===== src/rtl/id_hazard_ctrl.sv =====
// id_hazard_ctrl: IF/ID register, load-use stall and redirect squash control with perf counters
module id_hazard_ctrl #(
  parameter int FLUSH_DEPTH = 2,
  parameter int CNT_W = 16
) (
  input  logic             clk,
  input  logic             rst,
  input  logic             if_valid,
  input  logic [31:0]      if_inst,
  input  logic [31:0]      if_pc,
  input  logic             ex_mem_read,
  input  logic [4:0]       ex_rd,
  input  logic             ex_redirect,
  output logic             id_valid,
  output logic [31:0]      id_inst,
  output logic [31:0]      id_pc,
  output logic [2:0]       id_imm_sel,
  output logic             stall_if,
  output logic             ex_valid,
  output logic [CNT_W-1:0] stall_cnt,
  output logic [CNT_W-1:0] flush_cnt
);
  typedef enum logic {RUN, SQUASH} state_t;
  state_t state, state_nx;
  logic [2:0] sq_cnt;
  logic [2:0] imm_sel_nx;
  logic [6:0] op;
  logic r_type, uses_rs1, uses_rs2, hazard;
  // pre-decode the immediate format of the incoming instruction
  always_comb begin
    op = if_inst[6:0];
    imm_sel_nx = (op == 7'b0000011 || op == 7'b0010011 || op == 7'b1100111) ? 3'd1 :
                 (op == 7'b0100011) ? 3'd2 :
                 (op == 7'b1100011) ? 3'd3 :
                 (op == 7'b0110111 || op == 7'b0010111) ? 3'd4 :
                 (op == 7'b1101111) ? 3'd5 : 3'd0;
  end
  // load-use detection against the load sitting in EX
  always_comb begin
    r_type = id_inst[6:0] == 7'b0110011;
    uses_rs1 = r_type | id_imm_sel == 3'd1 | id_imm_sel == 3'd2 | id_imm_sel == 3'd3;
    uses_rs2 = r_type | id_imm_sel == 3'd2 | id_imm_sel == 3'd3;
    hazard = id_valid & ex_mem_read & (ex_rd != 5'd0) &
             ((uses_rs1 & id_inst[19:15] == ex_rd) | (uses_rs2 & id_inst[24:20] == ex_rd));
  end
  // state register
  always_ff @(posedge clk) begin
    if (rst) state <= RUN;
    else state <= state_nx;
  end
  // next state: a redirect (re)enters the squash window, which ends when the counter runs out
  always_comb begin
    state_nx = ex_redirect ? (FLUSH_DEPTH > 1 ? SQUASH : RUN) :
               (state == SQUASH && sq_cnt <= 3'd1) ? RUN : state;
  end
  // stall and bubble controls; a redirect overrides the stall
  always_comb begin
    stall_if = hazard & ~ex_redirect;
    ex_valid = id_valid & ~hazard & ~ex_redirect & (state != SQUASH);
  end
  // IF/ID register: flush beats stall beats capture
  always_ff @(posedge clk) begin
    if (rst) begin
      id_valid <= 1'b0;
      id_inst <= 32'h0000_0013;
      id_pc <= 32'd0;
      id_imm_sel <= 3'd0;
    end else if (ex_redirect || state == SQUASH) begin
      id_valid <= 1'b0;
    end else if (!hazard) begin
      id_valid <= if_valid;
      id_inst <= if_inst;
      id_pc <= if_pc;
      id_imm_sel <= imm_sel_nx;
    end
  end
  // squash window counter and saturating performance counters
  always_ff @(posedge clk) begin
    if (rst) begin
      sq_cnt <= 3'd0;
      stall_cnt <= '0;
      flush_cnt <= '0;
    end else begin
      sq_cnt <= ex_redirect ? 3'(FLUSH_DEPTH - 1) : (state == SQUASH && sq_cnt != 3'd0) ? sq_cnt - 3'd1 : sq_cnt;
      if (stall_if) stall_cnt <= stall_cnt + CNT_W'(stall_cnt != '1);
      if (ex_redirect) flush_cnt <= flush_cnt + CNT_W'(flush_cnt != '1);
    end
  end
endmodule


===== config.mk =====
export PLATFORM = asap7
export DESIGN_NAME = id_hazard_ctrl
export DESIGN_NICKNAME = d
export VERILOG_FILES = /design/src/rtl/id_hazard_ctrl.sv
export SDC_FILE = /design/constraint.sdc
export NUM_CORES = 1
export LEC_CHECK = 0
export BUFFER_PORTS_ARGS = -buffer_cell BUFx2_ASAP7_75t_R
export CELL_PAD_IN_SITES_DETAIL_PLACEMENT = 0
export CELL_PAD_IN_SITES_GLOBAL_PLACEMENT = 1
export CORE_MARGIN = 2
export CORE_UTILIZATION = 41
export CORNER = WC
export DETAILED_ROUTE_END_ITERATION = 10
export PLACE_DENSITY_LB_ADDON = 0.1
export SYNTH_ARGS = -nofsm -noshare
export SYNTH_HDL_FRONTEND = slang
export SYNTH_SLANG_ARGS = --single-unit

===== constraint.sdc =====
# times in ps, capacitances in fF
create_clock -name clk -period 650 [get_ports clk]
set_input_delay 65 -clock clk [delete_from_list [all_inputs] [get_ports clk]]
set_output_delay 65 -clock clk [all_outputs]
set_load 2 [all_outputs]

==> flow_summary.ini <==
[cts]
tritoncts = built
tritoncts_buffers = 9
clock_path_buffers = 2
cts.root.buffer_cell = BUFx4
postCtsSetupBuffers = 0
h-tree-depth = 3
clk_latency_ps = 98
tritoncts_num_sinks = 104
cts.reportedPaths.clkPinSlew_ps = 46

[worst_setup_path]
setup.worst_path.end_class = output port
count_of_buffer_and_inverter_cells_on_the_critical_path = 4
crit_top_cell = BUFx2
max_stage_delay_ps = 95
required_ps = 585
start_kind = register
critical_path_cell_count = 8
critical_path_class = register to output port
cp_slowest_cell = DFFHQNx1
worst-endpoint-arrival_ps = 548
number_of_cell_instances_on_the_worst_register_to_register_path = 7
path_cells = INVx2 -> OR4x1 -> OAI21x1 -> BUFx2 -> NAND2x1 -> OR3x1 -> INVx1 -> BUFx2
critical_path.top_delay_family = simple AND/OR/NAND/NOR gates
worstPathMaxFanout = 13

[sta]
slew_viol_final = 0
holdWs_ps = 16.2
layout_setup_ws_ps = 37.0
setup_repair_after_global_routing_missed_its_margin = false
timing.final.setup_violations = 0
timing.setup.tns_ps = 0
final-hold-violation-count = 0
post-route-period-util = 0.943
worst_pin_slew_ps = 179
finalCriticalPeriod_ps = 613
relSlewSlack = 0.441
clock.fmax_mhz = 1630
finalClockSkew_ps = 7.37

[finish]
insertedDiodeCount = 0
layout_commonest_cell = BUFx2
post_route_cells_drive_above_1_share = 0.411
syn_to_final_growth_pct = 23.8
nNetsFinal = 862
final_core_utilization = 0.524
stdcell_area_sq_um = 97.4
filler_cell_count = 943
final_cell_mix = BUFx2, INVx1, DFFHQNx1

[route]
viasPerCell = 6.57
final_antenna_net_count = 0
remaining_drc_errors = 0
dr.first_iter.drc_count = 87
m2Wirelength_um = 810
wl_per_instance_um = 2.18
vias = 5871
routed-wl-m4_um = 179
routed_wl_mm = 1.95
drt_first_pass_iters = 3
dr_wl_m3_um = 846

[die]
num_ports = 176
core_region_area_sq_um = 186
floorplan.die_area_sq_um = 319
initial_core_utilization = 0.423
floorplan.die.height_um = 17.9
die_extent_in_x_um = 17.9
rows = 50

[run_status]
status = finished clean

[yosys]
synth_cells = 577
syn-cell-area_sq_um = 78.7
postSynthRegisterBits = 104
synthDistinctLibCells = 33
synth_area_per_inst_sq_um = 0.136
seq_area_frac_synth = 0.385
syn_nets = 651
yosysWarningCount = 1

[worst_hold_path]
min-delay-path-class = input pin to register
worst_hold_path_depth = 4

[pwr]
leakagePower_nw = 1170
vdd.ir_drop.worst_mv = 1.96
p_per_area_nw_per_um2 = 3510

[global_route]
grt_pass1_wl_mm = 3.06
grt_start_max_net_pins = 46
groute.usage.overall = 0.0734
first_global_vias = 5762
grt.overflow.total = 0

[placed_design]
place.detailed.hpwl_mm = 1.48
place.port_buffers = 175
dp_slack_ps = 122
postPlaceCellArea_sq_um = 90.3
gp_routability_congestion = 0.570

[run]
timing.max_cap.violations = 0
[repair_timing]
item	CTS	global route
gates resized for setup	0	0
endpoints found under the hold margin	59	0
hold buffers	59	0
[state kept, by name (all words and copies together), names as in the netlist]
signal / count
id_valid: 1
id_inst: 32
id_imm_sel: 3
state: 1
id_pc: 32
flush_cnt: 16
sq_cnt: 3
stall_cnt: 16
[cell families after synthesis]
group,count (synthesis),synth area share
AND/OR/NAND/NOR,116,0.140
AO/OA/AOI/OAI,182,0.313
flip-flops,104,0.385
buffers and inverters,160,0.130
XOR/XNOR,15,0.0306
[Yosys cell counts]
| cell type | count | area [sq um] |
|---|---|---|
| OR4x1 | 6 | 0.612 |
| AO21x2 | 1 | 0.102 |
| BUFx3 | 15 | 1.31 |
| NAND2x2 | 1 | 0.146 |
| BUFx6f | 5 | 0.729 |
| AND2x2 | 9 | 0.787 |
| OA21x2 | 3 | 0.306 |
| AO21x1 | 20 | 1.75 |
| NOR3x1 | 2 | 0.321 |
| OR5x1 | 3 | 0.350 |
| NAND2x1 | 15 | 1.31 |
| NOR2x1 | 15 | 1.31 |
| XNOR2x2 | 5 | 0.802 |
| AND3x1 | 26 | 2.27 |
| AOI21x1 | 68 | 7.93 |
| OR3x1 | 10 | 0.875 |
| OAI21x1 | 8 | 0.933 |
| INVx1 | 113 | 4.94 |
| XOR2x2 | 10 | 1.60 |
| INVx2 | 1 | 0.0583 |
| AND5x1 | 8 | 0.933 |
| OAI22x1 | 1 | 0.146 |
| AOI211x1 | 63 | 11.0 |
| AND4x1 | 9 | 0.919 |
| OR2x2 | 8 | 0.700 |
| DFFHQNx1 | 104 | 30.3 |
| BUFx12f | 7 | 1.84 |
| OR4x2 | 1 | 0.117 |
| AND4x2 | 1 | 0.117 |
| BUFx2 | 19 | 1.39 |
| OA211x2 | 15 | 1.75 |
| OR5x2 | 2 | 0.262 |
| AO31x2 | 3 | 0.700 |
[path summary, 6_finish.rpt]
check                              from                          to  slack [ps]
max             id_inst[6]$_SDFFE_PP0P_                    stall_if          37
min                         if_inst[17]    id_inst[17]$_SDFFE_PP0P_          16
max reg2reg    id_inst[19]$_SDFFE_PP0P_      id_pc[24]$_SDFFE_PP0P_         127
min reg2reg  stall_cnt[15]$_SDFFE_PP0P_  stall_cnt[15]$_SDFFE_PP0P_          83
[layout make-up]
type / instances / area, sq um / area share
Multi-Input combinational cell: 313 / 38.1 / 0.391
Sequential cell: 104 / 30.3 / 0.311
Timing Repair Buffer: 246 / 18.2 / 0.187
Inverter: 114 / 5.02 / 0.0515
Tap cell: 100 / 2.92 / 0.0299
Clock buffer: 16 / 2.83 / 0.0290
[through the flow]
| step | power (mW) | cells |
|---|---|---|
| after global routing | 0.353 | 893 |
| after CTS | 0.346 | 893 |
| final | 0.342 | 893 |
| after global placement | 0.225 | 818 |
| after floorplan | 0.210 | 577 |
| after detailed placement | 0.226 | 818 |
[worst min-delay path: stages]
cell      delay (ps)
BUFx2             23
BUFx2             27
AOI21x1           12
AOI211x1          13
[power breakdown]
group	switching, mW	internal, mW
clock	0.0495	0.0691
combinational	0.0336	0.0267
sequential	0.00542	0.157
total	0.0886	0.253
[layer usage]
layer	GRT usage	share of wire
M2	0.164	0.42
M3	0.137	0.43
M6	0	0
M5	0.0281	0.056
M7	0	0
M4	0.0311	0.092
Note: power is estimated with default switching activity, not from simulation.
